Note: the PDK is modified. The flow below ran on IHP SG13G2 with a modified .lib file, in which the cells' delays, pin capacitances and power were randomly rescaled. The results are therefore not those of the original IHP SG13G2. The other PDK files (.lef, .gds, wire RC) are unchanged.

==> config.mk <==
export PLATFORM = ihp-sg13g2
export DESIGN_NAME = wrr_arbiter
export DESIGN_NICKNAME = d
export VERILOG_FILES = /design/src/rtl/switch_pkg.sv /design/src/rtl/rr_picker.sv /design/src/rtl/wrr_arbiter.sv
export SDC_FILE = /design/constraint.sdc
export NUM_CORES = 1
export LEC_CHECK = 0
export BUFFER_PORTS_ARGS = -buffer_cell sg13g2_buf_4
export CAP_MARGIN = 20
export CORE_AREA = 35 35 98 101
export CTS_BUF_LIST = sg13g2_buf_8
export DETAILED_ROUTE_END_ITERATION = 12
export DIE_AREA = 0 0 133 136
export HOLD_SLACK_MARGIN = 0.12
export LIB_FILES = /design/modified/sg13g2_stdcell_typ_1p20V_25C.lib
export PLACE_DENSITY_LB_ADDON = 0.2
export SKIP_LAST_GASP = 1
export SLEW_MARGIN = 25
export SYNTH_ARGS = -nofsm -noshare
export SYNTH_HDL_FRONTEND = slang
export SYNTH_SLANG_ARGS = --single-unit
==> constraint.sdc <==
create_clock -name CLK -period 1.5 [get_ports CLK]
set_input_delay 0.15 -clock CLK [delete_from_list [all_inputs] [get_ports CLK]]
set_output_delay 0.15 -clock CLK [all_outputs]
set_load 0.05 [all_outputs]
==> src/rtl/switch_pkg.sv <==
// Shared types for the switch output-stage arbitration logic.
package switch_pkg;

  typedef enum logic {ARB_IDLE, ARB_OWN} arb_state_t;

endpackage

==> src/rtl/rr_picker.sv <==
// Rotating priority search: first set request after base, wrapping round, base checked last.
module rr_picker #(
  parameter int WIDTH = 4,
  parameter int SEL_W = (WIDTH > 1) ? $clog2(WIDTH) : 1
) (
  input  logic [WIDTH-1:0] req,
  input  logic [SEL_W-1:0] base,
  output logic             found,
  output logic [SEL_W-1:0] idx
);

  logic             hi_found;
  logic [SEL_W-1:0] hi_idx;
  logic             lo_found;
  logic [SEL_W-1:0] lo_idx;

  // Descending scans so the lowest qualifying index is the last one written.
  always_comb begin
    hi_found = 1'b0;
    hi_idx   = '0;
    lo_found = 1'b0;
    lo_idx   = '0;
    for (int i = WIDTH - 1; i >= 0; i--) begin
      if (req[i] && (i > int'(base))) begin
        hi_found = 1'b1;
        hi_idx   = SEL_W'(i);
      end
      if (req[i] && (i <= int'(base))) begin
        lo_found = 1'b1;
        lo_idx   = SEL_W'(i);
      end
    end
    found = hi_found | lo_found;
    idx   = hi_found ? hi_idx : lo_idx;
  end

endmodule

==> src/rtl/wrr_arbiter.sv <==
// Weighted round-robin arbiter with packet lock for one crossbar output port.
// Valid/ready: a beat of the owner moves when valid & ready & bid[select]; last marks its tail.
module wrr_arbiter
  import switch_pkg::*;
#(
  parameter int WIDTH    = 4,
  parameter int WEIGHT_W = 4,
  parameter int SEL_W    = (WIDTH > 1) ? $clog2(WIDTH) : 1
) (
  input  logic                      CLK,
  input  logic                      nRST,
  input  logic [WIDTH-1:0]          bid,
  input  logic [WIDTH-1:0]          last,
  input  logic [WIDTH*WEIGHT_W-1:0] weight,
  input  logic                      ready,
  output logic [SEL_W-1:0]          select,
  output logic [WIDTH-1:0]          grant,
  output logic                      valid,
  output logic [WEIGHT_W-1:0]       credits,
  output arb_state_t                dbg_state,
  output logic                      dbg_in_pkt
);

  arb_state_t          state_q, state_d;
  logic [SEL_W-1:0]    select_q, select_d;
  logic [WIDTH-1:0]    grant_q, grant_d;
  logic                valid_q, valid_d;
  logic [WEIGHT_W-1:0] credits_q, credits_d;
  logic                in_pkt_q, in_pkt_d;

  logic                pick_found;
  logic [SEL_W-1:0]    pick_idx;
  logic [WEIGHT_W-1:0] pick_weight;
  logic [WEIGHT_W-1:0] load_credits;
  logic [WIDTH-1:0]    pick_onehot;
  logic                xfer;
  logic                tail;
  logic                rearb;

  rr_picker #(
    .WIDTH (WIDTH),
    .SEL_W (SEL_W)
  ) u_picker (
    .req   (bid),
    .base  (select_q),
    .found (pick_found),
    .idx   (pick_idx)
  );

  // A zero weight would starve the winner, so it counts as one packet.
  always_comb begin
    pick_weight = '0;
    pick_onehot = '0;
    for (int i = 0; i < WIDTH; i++) begin
      if (SEL_W'(i) == pick_idx) begin
        pick_weight    = weight[i*WEIGHT_W +: WEIGHT_W];
        pick_onehot[i] = 1'b1;
      end
    end
    load_credits = (pick_weight == '0) ? WEIGHT_W'(1) : pick_weight;
  end

  assign xfer  = valid_q & ready & bid[select_q];
  assign tail  = xfer & last[select_q];
  assign rearb = (tail & (credits_q == WEIGHT_W'(1))) | (~in_pkt_q & ~bid[select_q]);

  always_comb begin
    state_d   = state_q;
    select_d  = select_q;
    grant_d   = grant_q;
    valid_d   = valid_q;
    credits_d = credits_q;
    in_pkt_d  = in_pkt_q;
    case (state_q)
      ARB_IDLE: begin
        if (pick_found) begin
          state_d   = ARB_OWN;
          select_d  = pick_idx;
          grant_d   = pick_onehot;
          valid_d   = 1'b1;
          credits_d = load_credits;
          in_pkt_d  = 1'b0;
        end
      end
      ARB_OWN: begin
        if (rearb) begin
          if (pick_found) begin
            select_d  = pick_idx;
            grant_d   = pick_onehot;
            credits_d = load_credits;
            in_pkt_d  = 1'b0;
          end else begin
            // select is left alone so the next search rotates from here.
            state_d   = ARB_IDLE;
            grant_d   = '0;
            valid_d   = 1'b0;
            credits_d = '0;
            in_pkt_d  = 1'b0;
          end
        end else if (tail) begin
          credits_d = credits_q - WEIGHT_W'(1);
          in_pkt_d  = 1'b0;
        end else if (xfer) begin
          in_pkt_d  = 1'b1;
        end
      end
      default: begin
        state_d = ARB_IDLE;
        grant_d = '0;
        valid_d = 1'b0;
      end
    endcase
  end

  always_ff @(posedge CLK or negedge nRST) begin
    if (!nRST) begin
      state_q   <= ARB_IDLE;
      select_q  <= '0;
      grant_q   <= '0;
      valid_q   <= 1'b0;
      credits_q <= '0;
      in_pkt_q  <= 1'b0;
    end else begin
      state_q   <= state_d;
      select_q  <= select_d;
      grant_q   <= grant_d;
      valid_q   <= valid_d;
      credits_q <= credits_d;
      in_pkt_q  <= in_pkt_d;
    end
  end

  assign select     = select_q;
  assign grant      = grant_q;
  assign valid      = valid_q;
  assign credits    = credits_q;
  assign dbg_state  = state_q;
  assign dbg_in_pkt = in_pkt_q;

endmodule

==> ihp-sg13g2_excerpts/config.mk <==
# From ihp-sg13g2/config.mk (excerpt)
# The design's config.mk overrides what is set with ?=.
export DONT_USE_CELLS += \
sg13g2_lgcp_1 \
sg13g2_sighold \
sg13g2_slgcp_1 \
sg13g2_dfrbp_2
export IO_PLACER_V ?= Metal2
export IO_PLACER_H ?= Metal3
export CORE_MARGIN ?= 17.5
export PLACE_DENSITY ?= 0.65
export MIN_ROUTING_LAYER    ?= Metal2
export MAX_ROUTING_LAYER    ?= Metal5
==> ihp-sg13g2_excerpts/tech.lef <==
# From ihp-sg13g2/lef/sg13g2_tech.lef (excerpt)
LAYER Metal1
  TYPE ROUTING ;
  DIRECTION HORIZONTAL ;
  PITCH 0.42 ;
  WIDTH 0.16 ;
END Metal1
LAYER Metal2
  TYPE ROUTING ;
  DIRECTION VERTICAL ;
  PITCH 0.48 ;
  WIDTH 0.20 ;
END Metal2
LAYER Metal3
  TYPE ROUTING ;
  DIRECTION HORIZONTAL ;
  PITCH 0.42 ;
  WIDTH 0.20 ;
END Metal3
LAYER Metal4
  TYPE ROUTING ;
  DIRECTION VERTICAL ;
  PITCH 0.48 ;
  WIDTH 0.20 ;
END Metal4
LAYER Metal5
  TYPE ROUTING ;
  DIRECTION HORIZONTAL ;
  PITCH 0.42 ;
  WIDTH 0.20 ;
END Metal5
# From ihp-sg13g2/lef/sg13g2_stdcell.lef (excerpt)
SITE CoreSite
  CLASS CORE ;
  SIZE 0.48 BY 3.78 ;
END CoreSite
==> ihp-sg13g2_excerpts/setRC.tcl <==
# From ihp-sg13g2/setRC.tcl (excerpt)
# kohm/um and pF/um, for estimates until the routed wires are extracted.
set_layer_rc -layer Metal2 -resistance 2.53519E-03 -capacitance 1.69121E-04
set_layer_rc -layer Metal3 -resistance 1.54329E-03 -capacitance 1.82832E-04
set_layer_rc -layer Metal4 -resistance 6.31424E-04 -capacitance 1.66454E-04
set_layer_rc -layer Metal5 -resistance 6.84051E-04 -capacitance 8.57431E-05
set_wire_rc -signal -resistance 2.07259E-03 -capacitance 1.73072E-04
set_wire_rc -clock -resistance 2.48603E-03 -capacitance 1.44812E-04
==> ihp-sg13g2_excerpts/modified/cells.lib <==
/* Modified .lib (not the original IHP SG13G2 values) */
/* Excerpt of the modified library that the flow read. Cells: for some kinds of gate, the type with
   the most instances after synthesis (run 1). It also covers part of the worst setup path after
   synthesis (run 1). Delay tables are given for some arcs of that path, cut to the rows and columns
   near its slews and loads. Of an arc's conditions, only those that set its delay on the path are
   kept. Further tables are examples, with their first few index points only. Everything else is
   left out. */
/* /design/modified/sg13g2_stdcell_typ_1p20V_25C.lib (modified) */
library (sg13g2_stdcell_typ_1p20V_25C) {
  delay_model : table_lookup;
  capacitive_load_unit (1,pf);
  leakage_power_unit : "1pW";
  time_unit : "1ns";
  voltage_unit : "1V";
  nom_voltage : 1.2;
  power_lut_template (POWER_7x7ds1) {
    variable_1 : input_transition_time;
    variable_2 : total_output_net_capacitance;
  }
  lu_table_template (TIMING_DELAY_7x7ds1) {
    variable_1 : input_net_transition;
    variable_2 : total_output_net_capacitance;
  }
  power_lut_template (passive_POWER_7x1ds1) {
    variable_1 : input_transition_time;
  }
  cell (sg13g2_a21oi_1) {
    area : 9.072;
    cell_leakage_power : 74.41;
    pin (Y) {
      direction : "output";
      function : "!((A1*A2)+B1)";
      max_capacitance : 0.3;
    }
    pin (A1) {
      direction : "input";
      capacitance : 0.00304406;
    }
    pin (A2) {
      direction : "input";
      capacitance : 0.00307998;
    }
    pin (B1) {
      direction : "input";
      capacitance : 0.00290707;
    }
  }
  cell (sg13g2_a21oi_2) {
    area : 14.5152;
    pin (Y) {
      direction : "output";
      function : "!((A1*A2)+B1)";
      max_capacitance : 0.6;
      timing () {
        related_pin : "B1";
        timing_sense : negative_unate;
        timing_type : combinational;
        when : "(A1 * !A2)";
        cell_fall (TIMING_DELAY_7x7ds1) {
          index_1 ("0.0186, 0.0966");
          index_2 ("0.001, 0.0468, 0.078");
          values ( \
            "0.0240487, 0.0886918, 0.130223", \
            "0.0473549, 0.143986, 0.189142" \
          );
        }
      }
    }
    pin (A1) {
      direction : "input";
      capacitance : 0.00587117;
    }
    pin (A2) {
      direction : "input";
      capacitance : 0.00614108;
    }
    pin (B1) {
      direction : "input";
      capacitance : 0.00569651;
    }
  }
  cell (sg13g2_and2_1) {
    area : 9.072;
    cell_leakage_power : 77.0616;
    pin (X) {
      direction : "output";
      function : "(A*B)";
      max_capacitance : 0.3;
      timing () {
        related_pin : "A";
        timing_sense : positive_unate;
        timing_type : combinational;
        cell_rise (TIMING_DELAY_7x7ds1) {
          index_1 ("0.0186, 0.0966, 0.174");
          index_2 ("0.001, 0.0234, 0.039");
          values ( \
            "0.0649715, 0.13238, 0.175209", \
            "0.0965175, 0.16488, 0.207635", \
            "0.117219, 0.186391, 0.229367" \
          );
        }
      }
    }
    pin (A) {
      direction : "input";
      capacitance : 0.00251713;
    }
    pin (B) {
      direction : "input";
      capacitance : 0.00251076;
    }
  }
  cell (sg13g2_buf_1) {
    area : 7.2576;
    cell_leakage_power : 84.9441;
    pin (X) {
      direction : "output";
      function : "A";
      max_capacitance : 0.3;
    }
    pin (A) {
      direction : "input";
      capacitance : 0.002535;
    }
  }
  cell (sg13g2_buf_4) {
    area : 14.5152;
    pin (X) {
      direction : "output";
      function : "A";
      max_capacitance : 1.2;
      timing () {
        related_pin : "A";
        timing_sense : positive_unate;
        timing_type : combinational;
        cell_rise (TIMING_DELAY_7x7ds1) {
          index_1 ("0.0186, 0.0966");
          index_2 ("0.001, 0.0936");
          values ( \
            "0.100625, 0.20799", \
            "0.159838, 0.268883" \
          );
        }
      }
    }
    pin (A) {
      direction : "input";
      capacitance : 0.00414641;
    }
  }
  cell (sg13g2_dfrbpq_1) {
    area : 48.9888;
    cell_leakage_power : 270.573;
    pin (Q) {
      direction : "output";
      function : "IQ";
      max_capacitance : 0.3;
      timing () {
        related_pin : "CLK";
        timing_sense : non_unate;
        timing_type : rising_edge;
        cell_rise (TIMING_DELAY_7x7ds1) {
          index_1 ("0.0186, 0.0966, 0.174");
          index_2 ("0.0648, 0.108, 0.18");
          values ( \
            "0.266026, 0.360464, 0.517814", \
            "0.29597, 0.390471, 0.547921", \
            "0.316136, 0.410607, 0.567995" \
          );
        }
      }
    }
    pin (CLK) {
      direction : "input";
      capacitance : 0.00296356;
      internal_power () {
        rise_power (passive_POWER_7x1ds1) {
          index_1 ("0.0186, 0.0966");
          values ( \
            "0.00872697, 0.0084218" \
          );
        }
      }
    }
    pin (D) {
      direction : "input";
      capacitance : 0.00151899;
    }
    pin (RESET_B) {
      direction : "input";
      capacitance : 0.00544273;
    }
    ff (IQ,IQN) {
      clear : "RESET_B'";
      clocked_on : "CLK";
      next_state : "D";
    }
  }
  cell (sg13g2_inv_1) {
    area : 5.4432;
    cell_leakage_power : 35.9118;
    pin (Y) {
      direction : "output";
      function : "!(A)";
      max_capacitance : 0.3;
      timing () {
        related_pin : "A";
        timing_sense : negative_unate;
        timing_type : combinational;
        cell_rise (TIMING_DELAY_7x7ds1) {
          index_1 ("0.0186, 0.0966");
          index_2 ("0.001, 0.0234");
          values ( \
            "0.0226212, 0.0933866", \
            "0.0438167, 0.140117" \
          );
        }
      }
    }
    pin (A) {
      direction : "input";
      capacitance : 0.00266673;
    }
  }
  cell (sg13g2_mux4_1) {
    area : 38.1024;
    cell_leakage_power : 172.041;
    pin (X) {
      direction : "output";
      function : "(A0*(!S0*!S1))+(A1*(S0*!S1))+(A2*(!S0*S1))+(A3*(S0*S1))";
      max_capacitance : 0.3;
      timing () {
        related_pin : "S0";
        timing_sense : negative_unate;
        timing_type : combinational;
        when : "(A2 * !A3 * S1)";
        cell_fall (TIMING_DELAY_7x7ds1) {
          index_1 ("0.0966, 0.174, 0.3294");
          index_2 ("0.001, 0.0234, 0.039");
          values ( \
            "0.222707, 0.299469, 0.337787", \
            "0.246701, 0.32338, 0.361281", \
            "0.282006, 0.358503, 0.396251" \
          );
        }
      }
      internal_power () {
        related_pin : "S1";
        rise_power (POWER_7x7ds1) {
          index_1 ("0.0186, 0.0966");
          index_2 ("0.001, 0.0234, 0.039");
          values ( \
            "0.00661846, 0.00688475, 0.00692542", \
            "0.00687958, 0.00720212, 0.0072233" \
          );
        }
      }
    }
    pin (A0) {
      direction : "input";
      capacitance : 0.00269893;
    }
    pin (A1) {
      direction : "input";
      capacitance : 0.00267695;
    }
    pin (A2) {
      direction : "input";
      capacitance : 0.00269762;
    }
    pin (A3) {
      direction : "input";
      capacitance : 0.00275753;
    }
    pin (S0) {
      direction : "input";
      capacitance : 0.00800132;
    }
    pin (S1) {
      direction : "input";
      capacitance : 0.00486751;
    }
  }
  cell (sg13g2_nand2_1) {
    area : 7.2576;
    cell_leakage_power : 43.8726;
    pin (Y) {
      direction : "output";
      function : "!(A*B)";
      max_capacitance : 0.3;
      timing () {
        related_pin : "A";
        timing_sense : negative_unate;
        timing_type : combinational;
        cell_rise (TIMING_DELAY_7x7ds1) {
          index_1 ("0.0186, 0.0966, 0.174");
          index_2 ("0.001, 0.0234");
          values ( \
            "0.0213549, 0.0816487", \
            "0.0410833, 0.121742", \
            "0.0509285, 0.15351" \
          );
        }
      }
    }
    pin (A) {
      direction : "input";
      capacitance : 0.00236646;
    }
    pin (B) {
      direction : "input";
      capacitance : 0.00244206;
    }
  }
  cell (sg13g2_nor2_1) {
    area : 7.2576;
    cell_leakage_power : 43.9495;
    pin (Y) {
      direction : "output";
      function : "!(A+B)";
      max_capacitance : 0.3;
    }
    pin (A) {
      direction : "input";
      capacitance : 0.00234132;
    }
    pin (B) {
      direction : "input";
      capacitance : 0.00224768;
    }
  }
  cell (sg13g2_nor2_2) {
    area : 10.8864;
    pin (Y) {
      direction : "output";
      function : "!(A+B)";
      max_capacitance : 0.3;
      timing () {
        related_pin : "A";
        timing_sense : negative_unate;
        timing_type : combinational;
        cell_rise (TIMING_DELAY_7x7ds1) {
          index_1 ("0.0186, 0.0966, 0.174, 0.3294");
          index_2 ("0.001, 0.0234");
          values ( \
            "0.0551524, 0.148684", \
            "0.0878193, 0.191657", \
            "0.104427, 0.225022", \
            "0.124098, 0.277876" \
          );
        }
      }
    }
    pin (A) {
      direction : "input";
      capacitance : 0.00446856;
    }
    pin (B) {
      direction : "input";
      capacitance : 0.00431533;
    }
  }
  cell (sg13g2_o21ai_1) {
    area : 9.072;
    cell_leakage_power : 87.3816;
    pin (Y) {
      direction : "output";
      function : "!((A1+A2)*B1)";
      max_capacitance : 0.3;
      timing () {
        related_pin : "A2";
        timing_sense : negative_unate;
        timing_type : combinational;
        cell_rise (TIMING_DELAY_7x7ds1) {
          index_1 ("0.0186, 0.0966, 0.174");
          index_2 ("0.001, 0.0234, 0.039");
          values ( \
            "0.0590686, 0.218528, 0.326973", \
            "0.0887764, 0.254512, 0.363313", \
            "0.109627, 0.289663, 0.398907" \
          );
        }
      }
      internal_power () {
        related_pin : "B1";
        rise_power (POWER_7x7ds1) {
          index_1 ("0.0186, 0.0966, 0.174");
          index_2 ("0.001, 0.0234, 0.039");
          values ( \
            "0.00108747, 0.00141724, 0.00141235", \
            "0.000988987, 0.00126568, 0.00129071", \
            "0.0010842, 0.0011728, 0.00126035" \
          );
        }
      }
    }
    pin (A1) {
      direction : "input";
      capacitance : 0.00276467;
    }
    pin (A2) {
      direction : "input";
      capacitance : 0.00273929;
    }
    pin (B1) {
      direction : "input";
      capacitance : 0.0026319;
    }
  }
  cell (sg13g2_or2_1) {
    area : 9.072;
    cell_leakage_power : 57.4475;
    pin (X) {
      direction : "output";
      function : "(A+B)";
      max_capacitance : 0.3;
      timing () {
        related_pin : "A";
        timing_sense : positive_unate;
        timing_type : combinational;
        cell_rise (TIMING_DELAY_7x7ds1) {
          index_1 ("0.0186, 0.0966");
          index_2 ("0.001, 0.0234");
          values ( \
            "0.071022, 0.15415", \
            "0.117848, 0.201635" \
          );
        }
      }
    }
    pin (A) {
      direction : "input";
      capacitance : 0.001975;
    }
    pin (B) {
      direction : "input";
      capacitance : 0.0018377;
    }
  }
  cell (sg13g2_xor2_1) {
    area : 14.5152;
    cell_leakage_power : 79.4713;
    pin (X) {
      direction : "output";
      function : "(A^B)";
      max_capacitance : 0.3;
      timing () {
        related_pin : "A";
        timing_sense : non_unate;
        timing_type : combinational;
        cell_rise (TIMING_DELAY_7x7ds1) {
          index_1 ("0.0186, 0.0966");
          index_2 ("0.001, 0.0234");
          values ( \
            "0.0610752, 0.198294", \
            "0.0908332, 0.232718" \
          );
        }
      }
    }
    pin (A) {
      direction : "input";
      capacitance : 0.00614744;
    }
    pin (B) {
      direction : "input";
      capacitance : 0.0054951;
    }
  }
}
# results with the modified .lib
# ---- Word-level counts from Yosys, hierarchy flattened
# Index checks and enable logic that the tools add are counted.
dict set report op_classes {
  addsub 1
  n_lt_le_gt_ge 7
  eq_ne 9
  mux 52
  n_bitwise 10
  reduce_logical 12
}
# op n
set op_table {}
lappend op_table {{$mux 4} 12}
lappend op_table {{$mux 1} 22}
lappend op_table {{$mux 2} 10}
lappend op_table {{$pmux 4 s2} 2}
lappend op_table {{$logic_and 1x1->1} 6}
lappend op_table {{$pmux 1 s2} 3}
lappend op_table {{$reduce_and 2->1} 3}
lappend op_table {{$and 1x1->1} 5}
lappend op_table {{$bmux 1 s2} 2}
lappend op_table {{$eq 2x2->1 const A} 2}
lappend op_table {{$eq 4x1->1 const B} 1}
lappend op_table {{$gt 2x2->1 const A} 2}
lappend op_table {{$le 2x2->1 const A} 2}
lappend op_table {{$logic_not 4->1} 1}
lappend op_table {{$ne 2x2->1 const B} 2}
lappend op_table {{$ne 4x1->1 const B} 1}
lappend op_table {{$pmux 2 s2} 1}
lappend op_table {{$sub 4x1->4 const B} 1}
lappend op_table {{$lt 2x3->1 const B} 1}
lappend op_table {{$ne 3x1->1 const B} 1}
lappend op_table {{$not 1->1} 3}
lappend op_table {{$reduce_and 3->1} 1}
lappend op_table {{$eq 1x2->1 const A} 1}
lappend op_table {{$gt 1x2->1 const A} 1}
lappend op_table {{other kinds (4)} 5}
dict set report totals {
  regBits 13
  input_bits 27
  output_inout_bits 13
  word_cells 97
}

# ---- Longest topological paths before layout
# Gate-level depths: netlist (run 1).
dict set report depth {
  word_depth 17
  depth_mapped 6
  ltp_nobuf 5
}

# ---- Cells and area by module
# A second synthesis (run 1) with hierarchy kept.
dict set report unflattened {
  cells_unflattened 103
  hier_area_um2 1631.0
}
# mod n_inst cells_per_inst area_per_inst_um2 seq_area_each_um2
set modules_own_cells {}
lappend modules_own_cells {wrr_arbiter 1 89 1507.7 636.9}
lappend modules_own_cells {rr_picker 1 14 123.3 0.0}

# ---- Worst setup path before layout (run 1)
# Ideal clock, no wire load.
dict set report synth_timing {
  path_kind {reg2reg}
  startpoint {register select_q[1], in the netlist select[1]}
  endpoint {register grant_q[1], in the netlist grant[1]}
  setup_time_ns 0.097
  t_arrival_ns 1.276
  t_required_ns 1.403
  path_slack_ns 0.127
  path_stages_with_launch 7
  n_path_buf 1
  synth_period_minus_slack_ns 1.373
  cell_sequence {dfrbpq_1 mux4_1 o21ai_1 buf_4 a21oi_2 nor2_2 mux2_1}
}
dict set report synth_via {
  elab_chain_cells 12
  word_cells_on_any_way 47
  cone_classes {6 x order compare; 3 x eq/ne; 24 x mux; 7 x bitwise; 7 x reduce/logical}
}
# item line_no
set synth_rtl {}
lappend synth_rtl {{from (decl)} wrr_arbiter.sv:25} ;# logic [SEL_W-1:0] select_q, select_d;
lappend synth_rtl {{from (signal assigned)} wrr_arbiter.sv:125} ;# select_q <= select_d;
lappend synth_rtl {{$le 2x2->1} rr_picker.sv:28} ;# if (req[i] && (i <= int'(base))) begin
lappend synth_rtl {{$logic_and 1x1->1} rr_picker.sv:28}
lappend synth_rtl {{$mux 2 (4 in series)} rr_picker.sv:28}
lappend synth_rtl {{$mux 2} rr_picker.sv:34} ;# idx = hi_found ? hi_idx : lo_idx;
lappend synth_rtl {{$eq 1x2->1} wrr_arbiter.sv:55} ;# if (SEL_W'(i) == pick_idx) begin
lappend synth_rtl {{$mux 1} wrr_arbiter.sv:55}
lappend synth_rtl {{$mux 4} wrr_arbiter.sv:87} ;# if (pick_found) begin
lappend synth_rtl {{$mux 4} wrr_arbiter.sv:86} ;# if (rearb) begin
lappend synth_rtl {{$pmux 4 s2} wrr_arbiter.sv:74} ;# case (state_q)
lappend synth_rtl {{to (signal assigned)} wrr_arbiter.sv:126} ;# grant_q <= grant_d;
lappend synth_rtl {{to (decl)} wrr_arbiter.sv:26} ;# logic [WIDTH-1:0] grant_q, grant_d;
# Several ways; a longest one is shown, not always the timed one. The select of a mux whose other input is x is not followed.
# A chain may end at the register's enable or synchronous reset.

# ---- Final worst setup path (run 1)
dict set report layout_timing {
  startpoint {register select_q[1], in the netlist select[1]}
  endpoint {register credits_q[3], in the netlist credits[3]}
}
dict set report layout_via {
  elab_chain_cells 17
  word_cells_on_any_way 55
  cone_classes {6 x order compare; 5 x eq/ne; 28 x mux; 7 x bitwise; 9 x reduce/logical}
}
# item line_no
set layout_rtl {}
lappend layout_rtl {{$le 2x2->1} rr_picker.sv:28}
lappend layout_rtl {{$logic_and 1x1->1} rr_picker.sv:28}
lappend layout_rtl {{$mux 2 (4 in series)} rr_picker.sv:28}
lappend layout_rtl {{$mux 2} rr_picker.sv:34}
lappend layout_rtl {{$logic_not 2->1} wrr_arbiter.sv:55}
lappend layout_rtl {{$mux 4 (4 in series)} wrr_arbiter.sv:55}
lappend layout_rtl {{$logic_not 4->1} wrr_arbiter.sv:60} ;# load_credits = (pick_weight == '0) ? WEIGHT_W'(1) : pick_weight;
lappend layout_rtl {{$mux 4} wrr_arbiter.sv:60}
lappend layout_rtl {{$mux 4} wrr_arbiter.sv:87}
lappend layout_rtl {{$mux 4} wrr_arbiter.sv:86}
lappend layout_rtl {{$pmux 4 s2} wrr_arbiter.sv:74}
lappend layout_rtl {{to (signal assigned)} wrr_arbiter.sv:128} ;# credits_q <= credits_d;
lappend layout_rtl {{to (decl)} wrr_arbiter.sv:28} ;# logic [WEIGHT_W-1:0] credits_q, credits_d;
# Several ways; a longest one is shown, not always the timed one. The select of a mux whose other input is x is not followed.

# ---- The excerpt's cells in the synthesized netlist (run 1)
# cell_type n area_um2
set synth_cell_usage {}
lappend synth_cell_usage {o21ai_1 15 136.1}
lappend synth_cell_usage {dfrbpq_1 13 636.9}
lappend synth_cell_usage {nor2_1 13 94.3}
lappend synth_cell_usage {mux4_1 6 228.6}
lappend synth_cell_usage {nand2_1 5 36.3}
lappend synth_cell_usage {inv_1 5 27.2}
lappend synth_cell_usage {a21oi_1 4 36.3}
lappend synth_cell_usage {and2_1 3 27.2}
lappend synth_cell_usage {buf_1 3 21.8}
lappend synth_cell_usage {or2_1 2 18.1}
lappend synth_cell_usage {a21oi_2 1 14.5}
lappend synth_cell_usage {buf_4 1 14.5}
lappend synth_cell_usage {xor2_1 1 14.5}
lappend synth_cell_usage {nor2_2 1 10.9}
lappend synth_cell_usage {{other types (16)} 28 352.0}
lappend synth_cell_usage {{all cells} 101 1669.2}

# ---- Worst setup path after synthesis (run 1), arc by arc
# Ideal clock, no wire load.
dict set report synth_launch {
  path_kind {reg2reg}
  launch_clock_arrival_ns 0.0000
}
# cell_type pins edges input_transition_ns load_pF arc_delay_ns
set synth_arcs {}
lappend synth_arcs {dfrbpq_1 CLK->Q rise->rise 0.0000 0.0770 0.2855}
lappend synth_arcs {mux4_1 S0->X rise->fall 0.2512 0.0122 0.3025}
lappend synth_arcs {o21ai_1 A2->Y fall->rise 0.0663 0.0043 0.1015}
lappend synth_arcs {buf_4 A->X rise->rise 0.0901 0.0272 0.1857}
lappend synth_arcs {a21oi_2 B1->Y rise->fall 0.0659 0.0116 0.0576}
lappend synth_arcs {nor2_2 A->Y fall->rise 0.1006 0.0177 0.1666}
lappend synth_arcs {mux2_1 S->X rise->fall 0.1432 0.0015 0.1770}
dict set report synth_capture {
  t_arrival_ns 1.2765
  t_required_ns 1.4034
  path_slack_ns 0.1270
}

# results with the modified .lib
==> results of run 1 <==
registers in the layout, summed over array words and instances (netlist names):
name,cells
grant,4
valid,1
dbg_state,1
credits,4
select,2
dbg_in_pkt,1
routing by layer:
layer   up-vias  share of wire [%]
Metal1      478                  -
Metal2      396                 52
Metal3       18                 46
Metal4        0                1.8
Metal5        -                  0
synthesized netlist by cell type (all sizes together), types with 2 or more instances:
cell type  number
a21o            2
a21oi           5
and2            3
buf             4
dfrbpq         13
inv             6
mux2            5
mux4            6
nand2           5
nor2           14
nor2b           4
nor3            5
o21ai          15
or2             2
power by group through the flow:
stage	registers, uW	clock network, uW	logic, uW
final	637	252	1030
after global routing	652	262	1110
after CTS	638	255	1030
after detailed placement	644	0	1020
after global placement	639	0	1020
after floorplan	834	0	475
stage by stage:
step	setup slack [ns]	setup TNS, ns
after detailed placement	0.07666	0
after global routing	-0.01181	-0.01181
after global placement	0.1589	0
final	0.08616	0
after CTS	0.07767	0
after floorplan	0.1269	0
worst paths after layout:
path                                     endpoint  slack (ns)
max                        credits[3]$_DFFE_PN0P_        0.09
min                        dbg_in_pkt$_DFFE_PN0P_        0.18
max reg2reg                credits[3]$_DFFE_PN0P_        0.09
min reg2reg                  grant[0]$_DFFE_PN0P_        0.26
max in group asynchronous   select[1]$_DFFE_PN0P_        0.90
min in group CLK             grant[0]$_DFFE_PN0P_        0.26
cells by family (layout without fill, tap and decap cells):
kind of cell / after synthesis / in the layout
AND/OR/NAND/NOR: 42 / 42
flip-flops: 13 / 13
XOR/XNOR: 1 / 1
buffers and inverters: 10 / 57
multiplexers: 11 / 11
AO/OA/AOI/OAI: 24 / 24
cells in the final DEF, fill, tap and decap left out:
master,Yosys,final
buf_4,1,39
o21ai_1,15,15
nor2_1,13,13
dfrbpq_1,13,13
inv_1,5,6
mux4_1,6,6
nand2_1,5,5
mux2_1,5,5
nor3_1,5,5
buf_1,3,5
nor2b_1,4,4
a21oi_1,4,4
and2_1,3,3
buf_8,0,3
buf_2,0,3
or2_1,2,2
a21o_1,2,2
or4_1,1,1
nor4_2,1,1
and3_1,1,1
a21oi_2,1,1
a22oi_1,1,1
nand3b_1,1,1
nand3_1,1,1
nand2b_1,1,1
nor2_2,1,1
inv_2,1,1
nand4_1,1,1
xor2_1,1,1
and4_2,1,1
a221oi_1,1,1
or3_2,1,1
cell type report:
cell class              instances  share of cell area (%)
repair buffers                 47                   26.92
multi-input cells              78                   41.12
clock buffers                   3                   3.026
inverters                       6                   1.474
flip-flops and latches         13                   27.23
clock inverters                 1                  0.2327
repair_timing:
action / in CTS / in global routing
setup buffers: 0 / 2
endpoints found under the setup margin: 0 / 1
gates resized for setup: 0 / 1
==> impl_metrics.tcl, run 1 <==
set metrics [dict create \
    outcome "completed" \
    area_delta_synth_final_pct 40.11 \
    num_rows 16 \
    nets 176 \
    clock-root-buffer "buf_8" \
    yosys-top-cells-area "dfrbpq_1 (38%), mux4_1 (14%), o21ai_1 (8.2%)" \
    start_util_pct 43.89 \
    worst-path-stages 6 \
    dp_hpwl_um 3802 \
    synth_top_area_cell "dfrbpq_1" \
    grt_overflow 0 \
    p_seq_share_pct 33.2 \
    synth_compound_area_share_pct 14.24 \
    drc 0 \
    ys.flop_type "dfrbpq_1" \
    cts_buffer_depth 2 \
    cts_buffers 3 \
    cts_num_sinks 13 \
    power.switching_uw 735.7 \
    syn_nets 128 \
    fin_util_pct 61.50 \
    fmax_mhz 707.3 \
    via_per_inst 6.027 \
    path_buf_inv 1 \
    wl_per_cell_um 29.91 \
    clkTransAtPathRegs_ns 0.04 \
    path_class "reg2reg" \
    route.metal3.wl_um 2048 \
    fillerInstances 192 \
    io_buffers 39 \
    nWellTaps 0 \
    crit_path_top_delay_cell "mux4_1" \
    die_w_um 133 \
    power_frac_comb_pct 53.6 \
    grt_pass1_wl_um 6494 \
    hold_violations 0 \
    cp_data_arrival_time_ns 1.51 \
    whs_ns 0.1795 \
    avgSynthCellArea_um2 16.53 \
    tightestPinTransition_ns 0.3415 \
    grt.total_usage_pct 3.310 \
    internal-power_uw 1181 \
    synth-seq-cells 13 \
    worstPathRequired_ns 1.60 \
    multiInputGateArea_um2 961.6 \
    netlist_area_um2 1669 \
    cp-end-kind "register" \
    ir_worst_vdd_mv 8.889 \
    syn-instance-count 101 \
    wirelength_um 4427 \
    cap_violations 0 \
    core_area_um2 3803 \
    seqCellArea_um2 636.9 \
    fin_cells 148 \
    grt_use_metal4_pct 0 \
    place_congestion 0.5380 \
    p_per_area_nw_per_um2 819.6 \
    drt_iter0_drc 96 \
    cts_tree "done" \
    fin_area_um2 2339 \
    cp_common_cell "o21ai_1" \
    antenna_found_initial 0 \
    yosys_warnings 1 \
    synth_mux_area_share_pct 19.13 \
    grt_pass1_vias 924 \
    grt_max_degree 9 \
    swShare_pct 38.38 \
    yosys.area_share.xor_xnor_pct 0.8696 \
    postRouteAntennaNets 0 \
    cp-start-kind "register" \
    gr-usage-metal2_pct 7.911 \
    timing.final.max_slew_violations 0 \
    drv_fanout 0 \
    io_pins 40 \
    path_cells "mux4_1 -> o21ai_1 -> buf_2 -> a21oi_1 -> a221oi_1 -> o21ai_1" \
    first_pass_iters 4 \
    clock_skew_ns 0.0004621 \
    placedCellCount 142 \
    wirelength_metal2_um 2298 \
    dr_total_vias 892 \
    p_leak_uw 0.06010 \
    placed_area_um2 2246 \
    ff2ff_path_depth 6 \
    slowest_delay_ns 0.28 \
    grt.metal3_usage_pct 5.589 \
    synth_comb_area_leader "simple AND/OR/NAND/NOR gates" \
    top_usage_layer "Metal2" \
    crit_fanout 8 \
    clkPwrFrac_pct 13.1 \
    setup_viol 0 \
    seq_area_frac_synth_pct 38.15 \
    metal4_length_um 79 \
    period_needed_ns 1.414 \
    synthSimpleGateAreaFrac_pct 23.37 \
    power.total_uw 1917 \
    h-tree-depth 1 \
    startpoint "select[1]$_DFFE_PN0P_" \
    final_layout_size_suffix_gt1_share_pct 34.46 \
    slew_headroom_pct 86.38 \
    hp-class "in2async" \
    clkLatencyLatePin_ns 0.19 \
    crit_family "compound AO/OA/AOI/OAI gates" \
    period_share_pct 94.26 \
    synth_top_area_share_pct 38.15 \
    yosysUniqueCellTypes 30 \
    design.die.area_um2 18090 \
    worstReg2RegStart "select[1]$_DFFE_PN0P_" \
    antenna_cells 0 \
    die_h_um 136 \
    holdBufCountCts 0 \
]
Power figures use the tool's default switching activity.
==> run 2, diff against run 1 <==
--- a/config.mk
+++ b/config.mk
@@ -14,6 +14,7 @@
 export HOLD_SLACK_MARGIN = 0.12
 export LIB_FILES = /design/modified/sg13g2_stdcell_typ_1p20V_25C.lib
 export PLACE_DENSITY_LB_ADDON = 0.2
+export RECOVER_POWER = 25
 export SKIP_LAST_GASP = 1
 export SLEW_MARGIN = 25
 export SYNTH_ARGS = -nofsm -noshare
# results with the modified .lib
==> run 2 against run 1 <==
  * Combinational power barely moved
  * Global-route usage unchanged
  * Power is essentially flat
  * Hold slack better by 0.076 ns
  * Largest cell class unchanged
  * Register-to-register slack about the same
  * Critical path depth is the same
  * Highest routed layer unchanged
  * Cell count unchanged
  * Largest power group unchanged
==> impl_metrics.tcl, run 2 (same netlist as run 1, synthesis figures left out) <==
set metrics [dict create \
    outcome "completed" \
    core_area_um2 3803 \
    h-tree-depth 1 \
    crit_end "credits[3]$_DFFE_PN0P_" \
    tightestPinTransition_ns 0.3428 \
    nets 176 \
    die_h_um 136 \
    drv_fanout 0 \
    dr_total_vias 885 \
    clock_skew_ns 0.0002293 \
    place_congestion 0.5380 \
    clkLatencyLatePin_ns 0.19 \
    layout_common_cells "buf_4 (38), o21ai_1 (15), nor2_1 (13), dfrbpq_1 (13)" \
    period_share_pct 94.04 \
    cts_tree "done" \
    grt_use_metal4_pct 0 \
    wirelength_metal2_um 2317 \
    area_delta_synth_final_pct 39.67 \
    antenna_cells 0 \
    dp_hpwl_um 3802 \
    hp-class "reg2reg" \
    metal4_length_um 65 \
    p_per_area_nw_per_um2 822.1 \
    io_buffers 39 \
    die_w_um 133 \
    startpoint "select[1]$_DFFE_PN0P_" \
    cp_data_arrival_time_ns 1.51 \
    grt.total_usage_pct 3.310 \
    fin_area_um2 2332 \
    grt_pass1_vias 924 \
    drc 0 \
    hold_violations 0 \
    fmax_mhz 708.9 \
    first_pass_iters 4 \
    io_pins 40 \
    cts_buffers 3 \
    design.die.area_um2 18090 \
    via_per_inst 5.980 \
    cts_num_sinks 13 \
    start_util_pct 43.89 \
    antenna_found_initial 0 \
    num_rows 16 \
    final_layout_size_suffix_gt1_share_pct 33.78 \
    route.metal3.wl_um 2046 \
    slew_headroom_pct 86.33 \
    clkTransAtPathRegs_ns 0.04 \
    placed_area_um2 2246 \
    fin_util_pct 61.31 \
    grt.metal3_usage_pct 5.589 \
    holdBufCountCts 0 \
    worstPathRequired_ns 1.60 \
    mostFrequentLayoutCell "buf_4" \
    top_usage_layer "Metal2" \
    drt_iter0_drc 94 \
    gr-usage-metal2_pct 7.911 \
    wirelength_um 4429 \
    grt_overflow 0 \
    nWellTaps 0 \
    period_needed_ns 1.411 \
    ff2ff_path_depth 6 \
    setup_viol 0 \
    worstReg2RegStart "select[1]$_DFFE_PN0P_" \
    cp-start-kind "register" \
    cp-end-kind "register" \
    path_class "reg2reg" \
    wl_per_cell_um 29.93 \
    p_leak_uw 0.06032 \
    cap_violations 0 \
    grt_pass1_wl_um 6494 \
    timing.final.max_slew_violations 0 \
    worst_r2r_endpoint "credits[3]$_DFFE_PN0P_" \
    rrSetupSlack_ns 0.09 \
    ir_worst_vdd_mv 8.891 \
    grt_max_degree 9 \
    clock-root-buffer "buf_8" \
    postRouteAntennaNets 0 \
    crit_fanout 8 \
    power.total_uw 1917 \
    cts_buffer_depth 2 \
]
## run 2: changes by cell type in the layout (fill, tap and decap cells not counted)
cell   delta
buf_4     -1
buf_1     +1
## run 2: worst min-delay path by stage
| stage | startpoint | end | cells after the start |
|---|---|---|---|
| final | grant[0]$_DFFE_PN0P_ | grant[0]$_DFFE_PN0P_ | 2 |
| after global routing | grant[0]$_DFFE_PN0P_ | grant[0]$_DFFE_PN0P_ | 2 |
| after CTS | nRST | dbg_in_pkt$_DFFE_PN0P_ | 1 |
| after detailed placement | grant[0]$_DFFE_PN0P_ | grant[0]$_DFFE_PN0P_ | 2 |
| after global placement | grant[0]$_DFFE_PN0P_ | grant[0]$_DFFE_PN0P_ | 2 |
| after floorplan | nRST | credits[0]$_DFFE_PN0P_ | 0 |
## run 2: worst max-delay path, stage by stage, from the launching register on
cell      delay, ns
dfrbpq_1       0.23
mux4_1         0.28
o21ai_1        0.25
buf_2          0.24
a21oi_1        0.06
a221oi_1       0.20
o21ai_1        0.06
## run 2: cell type report
class | instances | area (um2)
Clock inverter | 1 | 5.443
Multi-Input combinational cell | 78 | 961.6
Sequential cell | 13 | 636.9
Fill cell | 191 | 1471
Inverter | 6 | 34.47
Clock buffer | 3 | 70.76
Timing Repair Buffer | 47 | 622.3
## run 2: power by group
| group | internal, uW | total, uW | switching (uW) |
|---|---|---|---|
| clock network | 162 | 252 | 90.6 |
| registers | 530 | 637 | 108 |
| logic | 489 | 1030 | 538 |
| total | 1180 | 1920 | 737 |
## run 2: repair_timing
action / in CTS / in global routing
endpoints found under the setup margin: 0 / 1
gates resized for setup: 0 / 1
setup buffers: 0 / 2
## run 2: layer usage
layer,share of wire [%],vias up
Metal5,0,-
Metal4,1.5,0
Metal3,46,19
Metal2,52,386
Metal1,-,480
## run 2: through the flow
stage,worst slack (ns),TNS (ns),instances,hold slack (ns)
CTS,0.07767,0,146,0.1743
global placement,0.1589,0,142,0.2448
finish,0.08938,0,148,0.2560
global route,-0.01181,-0.01181,148,0.2757
floorplan,0.1269,0,101,0.2266
detailed placement,0.07666,0,142,0.2511
==> run 3, diff against run 2 <==
--- a/config.mk
+++ b/config.mk
@@ -7,10 +7,10 @@
 export LEC_CHECK = 0
 export BUFFER_PORTS_ARGS = -buffer_cell sg13g2_buf_4
 export CAP_MARGIN = 20
-export CORE_AREA = 35 35 98 101
+export CORE_AREA = 18 18 81 84
 export CTS_BUF_LIST = sg13g2_buf_8
 export DETAILED_ROUTE_END_ITERATION = 12
-export DIE_AREA = 0 0 133 136
+export DIE_AREA = 0 0 99 102
 export HOLD_SLACK_MARGIN = 0.12
 export LIB_FILES = /design/modified/sg13g2_stdcell_typ_1p20V_25C.lib
 export PLACE_DENSITY_LB_ADDON = 0.2
# results with the modified .lib
==> run 3 against run 2 <==
  * Sequential share of layout area shrank 0.28 points
  * Cell area is 1.3% higher
  * Die area down 44%
  * Via count decreased by 0.90%
  * Combinational power about the same
  * Largest power group unchanged
==> impl_metrics.tcl, run 3 (same netlist as run 1, synthesis figures left out) <==
set metrics [dict create \
    outcome "completed" \
    period_share_pct 89.82 \
    cp_data_arrival_time_ns 1.44 \
    first_pass_iters 4 \
    cp-end-kind "register" \
    path_class "reg2reg" \
    ir_worst_vdd_mv 3.125 \
    rsz0062_at_grt "false" \
    antenna_cells 0 \
    path_buf_inv 1 \
    die_w_um 99 \
    grt_max_degree 9 \
    nets 179 \
    crit_path_top_delay_cell "mux4_1" \
    clock_skew_ns 0.002154 \
    nWellTaps 0 \
    core_area_um2 4010 \
    power_frac_comb_pct 54.5 \
    power.switching_uw 740.6 \
    period_needed_ns 1.347 \
    dp_hpwl_um 3375 \
    cts_num_sinks 13 \
    crit_fanout 8 \
    mostFrequentLayoutCell "buf_4" \
    via_per_inst 5.808 \
    path_cells "mux4_1 -> o21ai_1 -> buf_2 -> a21oi_1 -> a221oi_1 -> o21ai_1" \
    p_per_area_nw_per_um2 823.7 \
    slowest_delay_ns 0.26 \
    worstPathRequired_ns 1.60 \
    slew_headroom_pct 87.39 \
    io_buffers 39 \
    cp_common_cell "o21ai_1" \
    swShare_pct 38.06 \
    tightestPinTransition_ns 0.3161 \
    cts_buffers 3 \
    fmax_mhz 742.2 \
    dr_total_vias 877 \
    drt_iter0_drc 59 \
    wirelength_um 3955 \
    grt_overflow 0 \
    design.die.area_um2 10100 \
    fillerInstances 221 \
    clkPwrFrac_pct 12.6 \
    clkLatencyLatePin_ns 0.19 \
    place_congestion 0.5622 \
    wl_per_cell_um 26.19 \
    grt.total_usage_pct 5.423 \
    grt.metal3_usage_pct 7.321 \
    postRouteAntennaNets 0 \
    setup_ws_ns 0.1527 \
    p_seq_share_pct 32.9 \
    crit_family "compound AO/OA/AOI/OAI gates" \
    grt_use_metal4_pct 0 \
    area_delta_synth_final_pct 41.52 \
    layout_common_cells "buf_4 (39), o21ai_1 (15), nor2_1 (13)" \
    gr-usage-metal2_pct 15.19 \
    place_ws_ns 0.06102 \
    internal-power_uw 1205 \
    grt_pass1_vias 870 \
    timing.final.max_slew_violations 0 \
    cts_buffer_depth 2 \
    clock-root-buffer "buf_8" \
    num_rows 17 \
    start_util_pct 41.63 \
    tns_ns 0 \
    hp-class "reg2reg" \
    p_leak_uw 0.06475 \
    io_pins 40 \
    final_layout_size_suffix_gt1_share_pct 34.44 \
    cp-start-kind "register" \
    clkTransAtPathRegs_ns 0.04 \
    setup_viol 0 \
    die_h_um 102 \
    antenna_found_initial 0 \
    h-tree-depth 1 \
    grt_pass1_wl_um 5990 \
    top_usage_layer "Metal2" \
    cts_tree "done" \
    hold_violations 0 \
    drv_fanout 0 \
    cap_violations 0 \
    drc 0 \
]
[run 3: final cells by class]
cell class              instances  area [um2]  share of cell area (%)
clock buffers                   3       70.76                   2.995
clock inverters                 1       5.443                  0.2304
inverters                       6       34.47                   1.459
multi-input cells              78       961.6                   40.71
flip-flops and latches         13       638.7                   27.04
repair buffers                 50       651.4                   27.57
[run 3: path summary, 6_finish.rpt]
| path | end | slack [ns] | start | cells after the start |
|---|---|---|---|---|
| setup / recovery | credits[3]$_DFFE_PN0P_ | 0.15 | select[1]$_DFFE_PN0P_ | 6 |
| hold / removal | dbg_in_pkt$_DFFE_PN0P_ | 0.26 | dbg_in_pkt$_DFFE_PN0P_ | 2 |
| setup reg to reg | credits[3]$_DFFE_PN0P_ | 0.15 | select[1]$_DFFE_PN0P_ | 6 |
| min in group asynchronous | credits[3]$_DFFE_PN0P_ | 0.32 | nRST | 1 |
| max in group asynchronous | grant[2]$_DFFE_PN0P_ | 0.76 | nRST | 2 |
| hold reg to reg | dbg_in_pkt$_DFFE_PN0P_ | 0.26 | dbg_in_pkt$_DFFE_PN0P_ | 2 |
[run 3: metal layers]
layer	wire [um]	part of all wire (%)
Metal2	2294	58
Metal5	0	0
Metal3	1548	39
Metal4	112	2.8
[run 3: tightest hold or removal path, delay by kind of cell (launching register included)]
kind,cells,cell delay (ns)
AND/OR/NAND/NOR,1,0.03
flip-flops,1,0.15
AO/OA/AOI/OAI,1,0.05
[run 3: power groups by stage]
stage | sequential [uW] | clock, uW | combinational (uW)
2_1_floorplan | 834 | 0 | 475
3_3_place_gp | 640 | 0 | 985
3_5_place_dp | 643 | 0 | 1010
4_1_cts | 638 | 251 | 1010
5_1_grt | 658 | 264 | 1150
6_report | 640 | 246 | 1060
[run 3: per-stage QoR]
stage | power, uW | hold slack [ns] | cell area, um2 | utilization (%) | instances
after floorplan | 1309 | 0.2266 | 1669 | - | 101
after global placement | 1626 | 0.2487 | 2239 | 55.84 | 141
after detailed placement | 1651 | 0.2534 | 2239 | 55.84 | 141
after CTS | 1900 | 0.1824 | 2315 | 57.74 | 145
after global routing | 2067 | 0.2846 | 2362 | 58.91 | 151
final | 1946 | 0.2569 | 2362 | 58.91 | 151
[run 3: what timing repair did]
action | CTS | global route
setup buffers | 0 | 6
gates resized for setup | 0 | 2
hold buffers | 0 | 0
setup endpoints to repair | 0 | 10
